==> config.mk <==
export PLATFORM = asap7
export DESIGN_NAME = led_bank
export DESIGN_NICKNAME = d
export VERILOG_FILES = /design/src/rtl/peripheral_pkg.sv /design/src/rtl/led_pwm_cmp.sv /design/src/rtl/led_bank.sv
export SDC_FILE = /design/constraint.sdc
export NUM_CORES = 1
export LEC_CHECK = 0
export ABC_AREA = 1
export BUFFER_PORTS_ARGS = -buffer_cell BUFx2_ASAP7_75t_R
export CAP_MARGIN = 0
export CELL_PAD_IN_SITES_DETAIL_PLACEMENT = 1
export CELL_PAD_IN_SITES_GLOBAL_PLACEMENT = 2
export CORE_MARGIN = 1
export CORE_UTILIZATION = 35
export CORNER = WC
export CTS_CLUSTER_DIAMETER = 5
export CTS_CLUSTER_SIZE = 25
export DETAILED_ROUTE_END_ITERATION = 8
export PLACE_DENSITY_LB_ADDON = 0.1
export SYNTH_ARGS = -nofsm -noshare
export SYNTH_HDL_FRONTEND = slang
export SYNTH_SLANG_ARGS = --single-unit
==> constraint.sdc <==
# times in ps, capacitances in fF
create_clock -name clk -period 810 [get_ports clk]
set_clock_uncertainty 5 [all_clocks]
set_input_delay 162 -clock clk [delete_from_list [all_inputs] [get_ports clk]]
set_output_delay 162 -clock clk [all_outputs]
set_load 0.5 [all_outputs]
==> src/rtl/peripheral_pkg.sv <==
// Shared definitions for the simple read/write bus peripherals: register offsets,
// register decode and the bus response convention.
package peripheral_pkg;

    localparam logic [7:0] LED_OUT_OFS    = 8'h00;
    localparam logic [7:0] LED_MODE_OFS   = 8'h04;
    localparam logic [7:0] LED_PERIOD_OFS = 8'h08;
    localparam logic [7:0] LED_STATUS_OFS = 8'h0C;
    localparam logic [7:0] LED_DUTY_BASE  = 8'h40;

    typedef enum logic [2:0] {
        RegNone,
        RegOut,
        RegMode,
        RegPeriod,
        RegStatus,
        RegDuty
    } led_reg_e;

    // A peripheral acknowledges every strobe in the same cycle.
    function automatic logic bus_response(input logic rd, input logic wr);
        return rd | wr;
    endfunction

    function automatic led_reg_e led_decode(input logic [7:0] ofs, input int unsigned num_leds);
        led_reg_e sel;
        sel = RegNone;
        case (ofs)
            LED_OUT_OFS:    sel = RegOut;
            LED_MODE_OFS:   sel = RegMode;
            LED_PERIOD_OFS: sel = RegPeriod;
            LED_STATUS_OFS: sel = RegStatus;
            default: begin
                if (ofs >= LED_DUTY_BASE && ofs[1:0] == 2'b00 &&
                    ((32'(ofs) - 32'(LED_DUTY_BASE)) >> 2) < num_leds) begin
                    sel = RegDuty;
                end
            end
        endcase
        return sel;
    endfunction

endpackage

==> src/rtl/led_pwm_cmp.sv <==
// Per-channel PWM comparator: on while the shared counter is below the duty value,
// with an all-ones duty forcing the channel permanently on.
module led_pwm_cmp #(
    parameter int unsigned DUTY_W = 8
) (
    input  logic [DUTY_W-1:0] pwm_cnt,
    input  logic [DUTY_W-1:0] duty,
    output logic              pwm_on
);

    assign pwm_on = (&duty) | (pwm_cnt < duty);

endmodule

==> src/rtl/led_bank.sv <==
// Memory-mapped bank of NUM_LEDS LED channels with static, blink and PWM control.
// Define LED_BANK_PWM_EN to build the per-channel DUTY registers and PWM counter.
module led_bank
    import peripheral_pkg::*;
#(
    parameter int unsigned NUM_LEDS   = 8,
    parameter int unsigned DUTY_W     = 8,
    parameter int unsigned BLINK_W    = 24,
    parameter bit          ACTIVE_LOW = 1'b1
) (
    input  logic                clk,
    input  logic                rst_n,
    input  logic                read,
    input  logic                write,
    input  logic [31:0]         address,
    input  logic [31:0]         write_data,
    output logic [31:0]         read_data,
    output logic                response,
    output logic [NUM_LEDS-1:0] leds
);

    led_reg_e            reg_sel;
    logic [5:0]          duty_idx;
    logic                wr_out, wr_mode, wr_period;
    logic [NUM_LEDS-1:0] out_q, mode_q, pwm_on, on, leds_q;
    logic [BLINK_W-1:0]  period_q, blink_cnt_q;
    logic                phase_q;
    logic [DUTY_W-1:0]   pwm_cnt;
    logic                unused;

    assign reg_sel   = led_decode(address[7:0], NUM_LEDS);
    assign duty_idx  = address[7:2] - 6'd16;
    assign wr_out    = write && (reg_sel == RegOut);
    assign wr_mode   = write && (reg_sel == RegMode);
    assign wr_period = write && (reg_sel == RegPeriod);
    assign response  = bus_response(read, write);
    assign unused    = ^{address[31:8], write_data};

    always_ff @(posedge clk or negedge rst_n) begin
        if (!rst_n) begin
            out_q    <= '0;
            mode_q   <= '0;
            period_q <= '0;
        end else begin
            if (wr_out)    out_q    <= write_data[NUM_LEDS-1:0];
            if (wr_mode)   mode_q   <= write_data[NUM_LEDS-1:0];
            if (wr_period) period_q <= write_data[BLINK_W-1:0];
        end
    end

    // A PERIOD write restarts the blink cycle in the on phase.
    always_ff @(posedge clk or negedge rst_n) begin
        if (!rst_n) begin
            blink_cnt_q <= '0;
            phase_q     <= 1'b1;
        end else if (wr_period || period_q == '0) begin
            blink_cnt_q <= '0;
            phase_q     <= 1'b1;
        end else if (blink_cnt_q == period_q - BLINK_W'(1)) begin
            blink_cnt_q <= '0;
            phase_q     <= ~phase_q;
        end else begin
            blink_cnt_q <= blink_cnt_q + BLINK_W'(1);
        end
    end

`ifdef LED_BANK_PWM_EN
    logic [DUTY_W-1:0] pwm_cnt_q;
    logic [DUTY_W-1:0] duty_q [NUM_LEDS];

    always_ff @(posedge clk or negedge rst_n) begin
        if (!rst_n) begin
            pwm_cnt_q <= '0;
            for (int i = 0; i < NUM_LEDS; i++) duty_q[i] <= '1;
        end else begin
            pwm_cnt_q <= pwm_cnt_q + DUTY_W'(1);
            if (write && reg_sel == RegDuty) begin
                for (int i = 0; i < NUM_LEDS; i++) begin
                    if (duty_idx == 6'(i)) duty_q[i] <= write_data[DUTY_W-1:0];
                end
            end
        end
    end

    assign pwm_cnt = pwm_cnt_q;
`else
    assign pwm_cnt = '0;
`endif

    for (genvar g = 0; g < NUM_LEDS; g++) begin : g_ch
        // Without PWM the duty input is constant all-ones, so pwm_on folds to 1.
        led_pwm_cmp #(
            .DUTY_W (DUTY_W)
        ) u_cmp (
            .pwm_cnt (pwm_cnt),
`ifdef LED_BANK_PWM_EN
            .duty    (duty_q[g]),
`else
            .duty    ({DUTY_W{1'b1}}),
`endif
            .pwm_on  (pwm_on[g])
        );
    end

    assign on = out_q & (~mode_q | {NUM_LEDS{phase_q}}) & pwm_on;

    always_ff @(posedge clk or negedge rst_n) begin
        if (!rst_n) begin
            leds_q <= {NUM_LEDS{ACTIVE_LOW}};
        end else begin
            leds_q <= on ^ {NUM_LEDS{ACTIVE_LOW}};
        end
    end

    assign leds = leds_q;

    always_comb begin
        read_data = '0;
        if (read) begin
            case (reg_sel)
                RegOut:    read_data[NUM_LEDS-1:0] = out_q;
                RegMode:   read_data[NUM_LEDS-1:0] = mode_q;
                RegPeriod: read_data[BLINK_W-1:0]  = period_q;
                RegStatus: read_data[0]            = phase_q;
                RegDuty: begin
`ifdef LED_BANK_PWM_EN
                    for (int i = 0; i < NUM_LEDS; i++) begin
                        if (duty_idx == 6'(i)) read_data[DUTY_W-1:0] = duty_q[i];
                    end
`endif
                end
                default:   read_data = '0;
            endcase
        end
    end

endmodule
==> results.py, run 1 <==
metrics = {
    "outcome": {
        "status": "finished, final reports clean",
    },
    "yosys": {
        "synth.yosys.seq_area_share_pct": 36.55,
        "synth-seq-cells": 73,
        "netlist_area_um2": 75.71,
        "yosysTopAreaCellShare_pct": 36.55,
        "syn_inst": 582,
        "synth_cell_type_count": 29,
        "synth_top_area_cell": "DFFASRHQNx1",
        "synth.area.top_cells": "DFFASRHQNx1 37%, XOR2x2 8.5%, NOR2x1 6.8%, AO21x1 6.6%, INVx1 5.5%",
        "syn_area_per_cell_um2": 0.1301,
        "yosysWarnings": 1,
    },
    "pwr": {
        "power.density_nw_per_um2": 2313,
        "p_leak_nw": 928.3,
        "vdd_drop_max_mv": 0.7270,
    },
    "detailed_routing": {
        "vias_per_cell": 6.138,
        "wire_per_inst_um": 1.988,
        "ant_nets": 0,
        "drc": 0,
        "drt-total-wl_um": 1652,
        "initialDrtViolationCount": 67,
        "wl_m3_um": 841,
        "wl_m4_um": 74,
        "vias": 5101,
        "drtPass1Iterations": 2,
        "wl_m2_um": 667,
    },
    "sta": {
        "setup_viol": 0,
        "period_minus_slack_ps": 717.0,
        "hold_viol_final": 0,
        "maxSlewViolCount": 0,
        "rsz0062_at_grt": "false",
        "fmax_mhz": 1395,
        "tightest_slew_ps": 234.2,
        "slew-limit-headroom_pct": 26.80,
        "finalSetupTns_ps": 0,
        "hold_slack_ps": 81.12,
        "finalCritPeriodShare_pct": 88.51,
    },
    "worst_setup_path": {
        "slowest_delay_ps": 88,
        "r2r_end": "blink_cnt_q[5]",
        "crit_slowest_cell": "BUFx2",
        "critPathKind": "primary input to output pin",
        "path_max_fanout": 20,
        "critPathCaptureType": "output pin",
        "cp_cell_sequence": "BUFx2, NOR2x1, AND3x1, INVx1, NOR3x1, AND3x1, BUFx2, AND3x1, BUFx2",
        "startpoint": "address[6]",
        "r2r_start": "period_q[2]",
        "worstPathRequired_ps": 643,
        "ff2ff_setup_slack_ps": 125,
        "startpoint_type": "primary input",
        "arrival_ps": 550,
        "reg2reg_depth": 13,
    },
    "floorplanning": {
        "row_count": 54,
        "die_x_um": 16.71,
        "start_util_pct": 35.49,
        "core-area_um2": 213.4,
        "ios": 109,
        "die_area_um2": 279.2,
        "die_h_um": 16.71,
    },
    "run": {
        "maxCapViolCount": 0,
    },
    "final_layout": {
        "final_common_cell": "INVx1",
        "stdcell_area_um2": 87.22,
        "mostFrequentLayoutCells": "96 x INVx1, 73 x DFFASRHQNx1, 73 x TIEHIx1",
        "drive_gt1_share_pct": 27.11,
        "fillers": 1391,
        "seqCellArea_um2": 27.67,
        "n_antenna_cell": 0,
        "nets": 786,
        "fin_util_pct": 40.88,
        "area_growth_pct": 15.19,
        "multiInputGateArea_um2": 41.35,
    },
    "clocking": {
        "h-tree-depth": 3,
        "cts_resized": 0,
        "postCtsSetupRepairBufs": 0,
        "clk_latency_ps": 95,
        "cts_num_sinks": 73,
        "root_buffer": "BUFx4",
        "numCtsBuffers": 9,
        "clkTransAtPathRegs_ps": 37,
        "cts_hold_buffers": 0,
        "cts_buffer_depth": 2,
        "cts_tree": "built",
    },
    "hold_path": {
        "hold_path_class": "primary input to async pin",
    },
    "global_routing": {
        "grt_max_degree": 42,
        "grt_usage_pct": 7.410,
        "grt_pass1_wl_um": 2616,
        "first_global_vias": 5146,
        "overflow": 0,
    },
    "place": {
        "port_buffers": 68,
        "dp_hpwl_um": 1328,
        "placedInstanceArea_um2": 85.61,
        "gp_congestion": 0.5571,
    },
}
-- cell type report --
type                            instances  share of cell area [%]
Timing Repair Buffer                   74                   6.369
Clock buffer                           10                   1.254
Tap cell                              108                   3.611
Clock inverter                          6                  0.5851
Sequential cell                        73                   31.73
Inverter                               97                   4.982
Multi-Input combinational cell        382                   47.41
Tie cell                               81                   4.062
-- routing by layer --
layer | GRT usage (%) | share of wire (%) | up-vias
M7 | 0 | 0 | -
M6 | 0 | 0 | 0
M5 | 2.690 | 4.2 | 0
M4 | 1.941 | 4.5 | 66
M3 | 15.51 | 51 | 175
M2 | 15.91 | 40 | 2857
M1 | - | - | 2003
-- cell families (layout without fill, tap and decap cells) --
family / count (synthesis) / after routing / synth area share [%]
AND/OR/NAND/NOR: 224 / 224 / 29.08
AO/OA/AOI/OAI: 104 / 104 / 14.10
XOR/XNOR: 54 / 54 / 11.44
flip-flops: 73 / 73 / 36.55
other: 2 / 81 / 0.1155
buffers and inverters: 125 / 187 / 8.723
-- cells in the mapped netlist --
| cell type | n |
|---|---|
| NAND2x2 | 2 |
| BUFx2 | 25 |
| OA21x2 | 5 |
| AND3x1 | 40 |
| AOI21x1 | 14 |
| NOR3x1 | 7 |
| XNOR2x2 | 14 |
| OR3x1 | 5 |
| TIELOx1 | 1 |
| AND2x2 | 33 |
| NOR2x1 | 59 |
| AOI22x1 | 3 |
| AOI211x1 | 1 |
| OR4x1 | 2 |
| OAI22x1 | 2 |
| OAI21x1 | 16 |
| NOR2x2 | 9 |
| OR2x2 | 2 |
| XOR2x2 | 40 |
| INVx1 | 96 |
| DFFASRHQNx1 | 73 |
| NAND3x1 | 17 |
| AO22x1 | 5 |
| AO21x1 | 57 |
| AO32x1 | 1 |
| INVx8 | 1 |
| NAND2x1 | 48 |
| BUFx6f | 3 |
| TIEHIx1 | 1 |
-- power breakdown --
group,leakage [nW],switching [W],total (W),internal [W]
combinational,756,0.0000476,0.0000840,0.0000357
clock,26.3,0.0000327,0.0000546,0.0000219
sequential,146,0.00000472,0.0000631,0.0000582
-- sequential cells by signal (all words and copies together) (netlist names) --
signal,count
blink_cnt_q,24
leds,8
mode_q,8
out_q,8
period_q,24
phase_q,1
-- stage by stage --
step / setup WS (ps) / power [W] / std cells
2_1_floorplan: 187.2 / 0.0001384 / 661
3_3_place_gp: 93.83 / 0.0001485 / 815
3_5_place_dp: 87.65 / 0.0001495 / 815
4_1_cts: 86.71 / 0.0002045 / 831
5_1_grt: 73.19 / 0.0002115 / 831
6_report: 93.04 / 0.0002017 / 831
-- worst max-delay path by stage --
| stage | end | slack (ps) | cells after the start |
|---|---|---|---|
| floorplan | read_data[13] | 187 | 8 |
| global placement | read_data[16] | 94 | 9 |
| detailed placement | read_data[22] | 88 | 9 |
| CTS | read_data[22] | 87 | 9 |
| global route | read_data[21] | 73 | 9 |
| finish | read_data[21] | 93 | 9 |
-- critical path: cells and delay by family --
family        cells  cell delay [ps]
buf+inv           4              157
simple gates      5              224
No activity file was read; power rests on OpenSTA's default activity.
==> run 2: changes to the inputs <==
MAX_ROUTING_LAYER = M5   (was not set)
==> results.py, run 2 (same netlist as run 1, synthesis figures left out) <==
metrics = {
    "clocking": {
        "clkTransAtPathRegs_ps": 38,
        "cts_hold_buffers": 0,
        "cts_buffer_depth": 2,
        "cts_tree": "built",
        "numCtsBuffers": 9,
        "cts_num_sinks": 73,
        "root_buffer": "BUFx4",
        "postCtsSetupRepairBufs": 0,
        "clk_latency_ps": 96,
        "cts_resized": 0,
        "h-tree-depth": 3,
    },
    "floorplanning": {
        "ios": 109,
        "start_util_pct": 35.49,
        "row_count": 54,
        "die_area_um2": 279.2,
        "core-area_um2": 213.4,
        "die_h_um": 16.71,
        "die_x_um": 16.71,
    },
    "global_routing": {
        "use_m3_pct": 15.66,
        "use_m2_pct": 16.15,
        "grt_busiest_layer": "M2",
        "overflow": 0,
        "grt_pass1_wl_um": 2620,
        "grt_usage_pct": 9.705,
        "first_global_vias": 5088,
        "m4_usage_pct": 2.317,
        "grt_max_degree": 42,
    },
    "worst_setup_path": {
        "ff2ff_setup_slack_ps": 128,
        "reg2reg_depth": 14,
        "critPathKind": "primary input to output pin",
        "critPathCaptureType": "output pin",
        "startpoint_type": "primary input",
        "worstPathRequired_ps": 643,
        "path_max_fanout": 20,
        "arrival_ps": 551,
    },
    "final_layout": {
        "largestRegisters": "blink_cnt_q x24, period_q x24",
        "mostFrequentLayoutCells": "96 x INVx1, 73 x DFFASRHQNx1, 73 x TIEHIx1",
        "area_growth_pct": 15.19,
        "fillers": 1374,
        "nets": 786,
        "final_common_cell": "INVx1",
        "n_antenna_cell": 0,
        "drive_gt1_share_pct": 27.11,
    },
    "pwr": {
        "power.density_nw_per_um2": 2321,
        "p_leak_nw": 928.3,
        "vdd_drop_max_mv": 0.8368,
    },
    "detailed_routing": {
        "drtPass1Iterations": 3,
        "initialDrtViolationCount": 97,
        "wire_per_inst_um": 2.006,
        "drc": 0,
        "vias_per_cell": 6.148,
        "ant_nets": 0,
        "drt-total-wl_um": 1667,
        "vias": 5109,
    },
    "sta": {
        "rsz0062_at_grt": "false",
        "tightest_slew_ps": 242.3,
        "maxSlewViolCount": 0,
        "finalCritPeriodShare_pct": 88.59,
        "slew-limit-headroom_pct": 24.29,
        "finalSetupTns_ps": 0,
        "fin_ws_ps": 92.43,
        "hold_viol_final": 0,
        "period_minus_slack_ps": 717.6,
        "setup_viol": 0,
        "fmax_mhz": 1394,
    },
    "place": {
        "dp_hpwl_um": 1331,
        "place_ws_ps": 89.13,
        "gp_congestion": 0.5955,
        "port_buffers": 68,
    },
    "outcome": {
        "status": "finished, final reports clean",
    },
    "run": {
        "maxCapViolCount": 0,
    },
    "hold_path": {
        "hold_path_class": "primary input to async pin",
    },
}
## run 2: path summary, 6_finish.rpt
check,from,to
min,rst_n,blink_cnt_q[9]
max reg2reg,period_q[2],blink_cnt_q[21]
max in group asynchronous,rst_n,phase_q
min in group clk,out_q[7],leds[7]
min reg2reg,out_q[7],leds[7]
max,address[6],read_data[22]
## run 2: area by class of cell
cell class              count  area (um2)  area share [%]
multi-input cells         382       41.35           47.41
flip-flops and latches     73       27.67           31.73
inverters                  97       4.345           4.982
repair buffers             74       5.555           6.369
clock inverters             6      0.5103          0.5851
clock buffers              10       1.094           1.254
well taps                 108       3.149           3.611
tie cells                  81       3.543           4.062
## run 2: layer usage
metal  routed length, um  vias up
M5                    59        0
M4                    65       64
M7                     0        -
M1                     -     2003
M3                   850      149
M2                   692     2893
M6                     0        0
## run 2: worst max-delay path, cell delays in order
cell	delay (ps)
BUFx2	25
NOR2x1	16
AND3x1	35
INVx1	16
NOR3x1	37
AND3x1	80
BUFx2	90
AND3x1	57
BUFx2	29
## run 2: through the flow
stage | power (W) | area [um2] | hold slack (ps) | cells | util, %
finish | 0.0002024 | 87.22 | 78.59 | 831 | 40.88
CTS | 0.0002048 | 87.22 | 78.25 | 831 | 40.88
floorplan | 0.0001384 | 79.17 | 91.72 | 661 | -
detailed placement | 0.0001494 | 85.61 | 94.11 | 815 | 40.13
global placement | 0.0001485 | 85.61 | 94.23 | 815 | 40.13
global route | 0.0002118 | 87.22 | 75.09 | 831 | 40.88
## run 2: where the power goes
group          switching [W]   total, W  internal, W
clock network      0.0000334  0.0000553    0.0000219
logic              0.0000477  0.0000841    0.0000357
registers         0.00000467  0.0000630    0.0000582
==> run 3: changes to the inputs <==
SYNTH_HIERARCHICAL = 1   (was not set)
SYNTH_MINIMUM_KEEP_SIZE = 0   (was not set)
==> results.py, run 3 <==
metrics = {
    "outcome": {
        "status": "finished, final reports clean",
    },
    "worst_setup_path": {
        "critPathCaptureType": "output pin",
        "worst-path-stages": 10,
        "worstPathRequired_ps": 643,
        "arrival_ps": 531,
        "critPathKind": "primary input to output pin",
        "crit_family": "simple AND/OR/NAND/NOR gates",
        "startpoint_type": "primary input",
        "cp_cell_sequence": "BUFx2, NOR2x1, AND3x1, INVx1, NOR3x1, AND3x1, BUFx2, AOI22x1, AOI21x1, BUFx2",
        "path_max_fanout": 8,
        "slowest_delay_ps": 99,
        "r2r_start": "period_q[1]",
        "crit_buf_inv": 4,
        "startpoint": "address[6]",
        "cp_common_cell": "BUFx2",
        "r2r_end": "blink_cnt_q[0]",
        "crit_end": "read_data[1]",
        "reg2reg_depth": 12,
        "crit_slowest_cell": "AND3x1",
        "ff2ff_setup_slack_ps": 150,
    },
    "final_layout": {
        "nets": 1449,
        "mostFrequentLayoutCells": "249 x TIEHIx1, 161 x INVx1, 152 x TIELOx1",
        "n_antenna_cell": 0,
        "area_growth_pct": 23.64,
        "drive_gt1_share_pct": 15.87,
        "final_common_cell": "TIEHIx1",
        "largestRegisters": "blink_cnt_q x24, period_q x24",
    },
    "clocking": {
        "postCtsSetupRepairBufs": 0,
        "root_buffer": "BUFx4",
        "clk_latency_ps": 96,
        "cts_num_sinks": 73,
        "cts_tree": "built",
        "clkTransAtPathRegs_ps": 38,
        "numCtsBuffers": 9,
        "cts_hold_buffers": 0,
        "h-tree-depth": 3,
        "cts_resized": 0,
        "cts_buffer_depth": 2,
    },
    "global_routing": {
        "grt_usage_pct": 8.619,
        "overflow": 0,
        "first_global_vias": 7482,
        "grt_pass1_wl_um": 3335,
        "grt_max_degree": 41,
    },
    "sta": {
        "slew-limit-headroom_pct": 23.74,
        "hold_viol_final": 0,
        "setup_viol": 0,
        "fmax_mhz": 1433,
        "finalSetupTns_ps": 0,
        "fin_ws_ps": 112.3,
        "maxSlewViolCount": 0,
        "rsz0062_at_grt": "false",
        "tightest_slew_ps": 244.0,
        "period_minus_slack_ps": 697.7,
        "finalCritPeriodShare_pct": 86.13,
    },
    "detailed_routing": {
        "wire_per_inst_um": 1.314,
        "wl_m3_um": 1011,
        "drt-total-wl_um": 1992,
        "drtPass1Iterations": 2,
        "wl_m2_um": 809,
        "wl_m4_um": 88,
        "ant_nets": 0,
        "initialDrtViolationCount": 70,
        "vias": 7542,
        "vias_per_cell": 4.975,
        "drc": 0,
    },
    "yosys": {
        "yosys-top-cells-count": "161 x INVx1, 139 x NAND2x1, 135 x NOR2x1, 73 x DFFASRHQNx1, 55 x XOR2x2",
        "synth_flop_cell": "DFFASRHQNx1",
        "netlist_area_um2": 109.9,
        "synth.yosys.seq_area_share_pct": 25.17,
        "synth.most_common_cell": "INVx1",
        "yosysTopAreaCellShare_pct": 25.17,
        "synth-seq-cells": 73,
        "synth.area.top_cells": "DFFASRHQNx1 25%, NAND2x1 11%, NOR2x1 11%, XOR2x2 8.0%, INVx1 6.4%",
        "synth_async_sr_flop_share_pct": 100.0,
        "synth_cell_type_count": 31,
        "synth_top_area_cell": "DFFASRHQNx1",
        "syn_inst": 926,
        "syn_area_per_cell_um2": 0.1187,
        "yosysWarnings": 40,
    },
    "floorplanning": {
        "core-area_um2": 309.9,
        "start_util_pct": 35.48,
        "die_h_um": 19.72,
        "die_area_um2": 389.0,
        "ios": 109,
        "row_count": 65,
        "die_x_um": 19.72,
    },
    "place": {
        "port_buffers": 68,
        "place_ws_ps": 104.6,
        "dp_hpwl_um": 1695,
        "gp_congestion": 0.5792,
    },
    "pwr": {
        "p_leak_nw": 1411,
        "power.density_nw_per_um2": 1806,
        "vdd_drop_max_mv": 0.7308,
    },
    "hold_path": {
        "hold_path_class": "primary input to async pin",
    },
    "run": {
        "maxCapViolCount": 0,
    },
}
run 3: changes by cell type after synthesis, sizes merged, moves of 22 or more:
cell   before  now
XOR2       40   87
INV        97  162
AOI21      14   49
OAI21      16   38
NAND2      50  150
NOR2       68  158
run 3: cell families after synthesis:
kind of cell	count (synthesis)	share of synthesized area, %
buffers and inverters	192	9.031
XOR/XNOR	103	15.45
AO/OA/AOI/OAI	153	15.08
flip-flops	73	25.17
AND/OR/NAND/NOR	403	35.19
other	2	0.07957
run 3: area by class of cell:
type                    count  area, um2
flip-flops and latches     73      27.67
repair buffers             75      5.657
clock inverters             6     0.8019
inverters                 162      7.100
multi-input cells         659      72.26
clock buffers              10      1.123
tie cells                 401      17.54
well taps                 130      3.791
fillers                  2374      174.0
run 3: stage by stage:
step	area (um2)	hold slack, ps	power (W)	instances	util, %
2_1_floorplan	127.4	95.39	0.0001811	1325	-
3_3_place_gp	134.0	100.9	0.0001877	1500	43.25
3_5_place_dp	134.0	102.4	0.0001883	1500	43.25
4_1_cts	135.9	84.48	0.0002461	1516	43.87
5_1_grt	135.9	81.40	0.0002579	1516	43.87
6_report	135.9	83.45	0.0002455	1516	43.87
run 3: how the worst min path moves through the flow:
| stage | startpoint | endpoint | cells past startpoint |
|---|---|---|---|
| 3_5_place_dp | mode_q[5] | leds[5] | 2 |
| 2_1_floorplan | mode_q[0] | leds[0] | 2 |
| 5_1_grt | rst_n | period_q[9] | 1 |
| 6_report | rst_n | period_q[9] | 1 |
| 3_3_place_gp | mode_q[0] | mode_q[0] | 2 |
| 4_1_cts | rst_n | period_q[9] | 1 |
run 3: where the power goes:
group          leakage [nW]  switching, W  internal (W)
clock network          29.1     0.0000346     0.0000234
registers               146    0.00000558     0.0000580
logic                  1240     0.0000717     0.0000508
run 3: metal layers:
metal,share of wire [%],track usage (%),vias to the layer above
M1,-,-,3299
M2,41,14.27,4011
M3,51,14.27,161
M4,4.4,1.713,71
M5,4.1,1.768,0
M6,0,-,0
M7,0,-,-
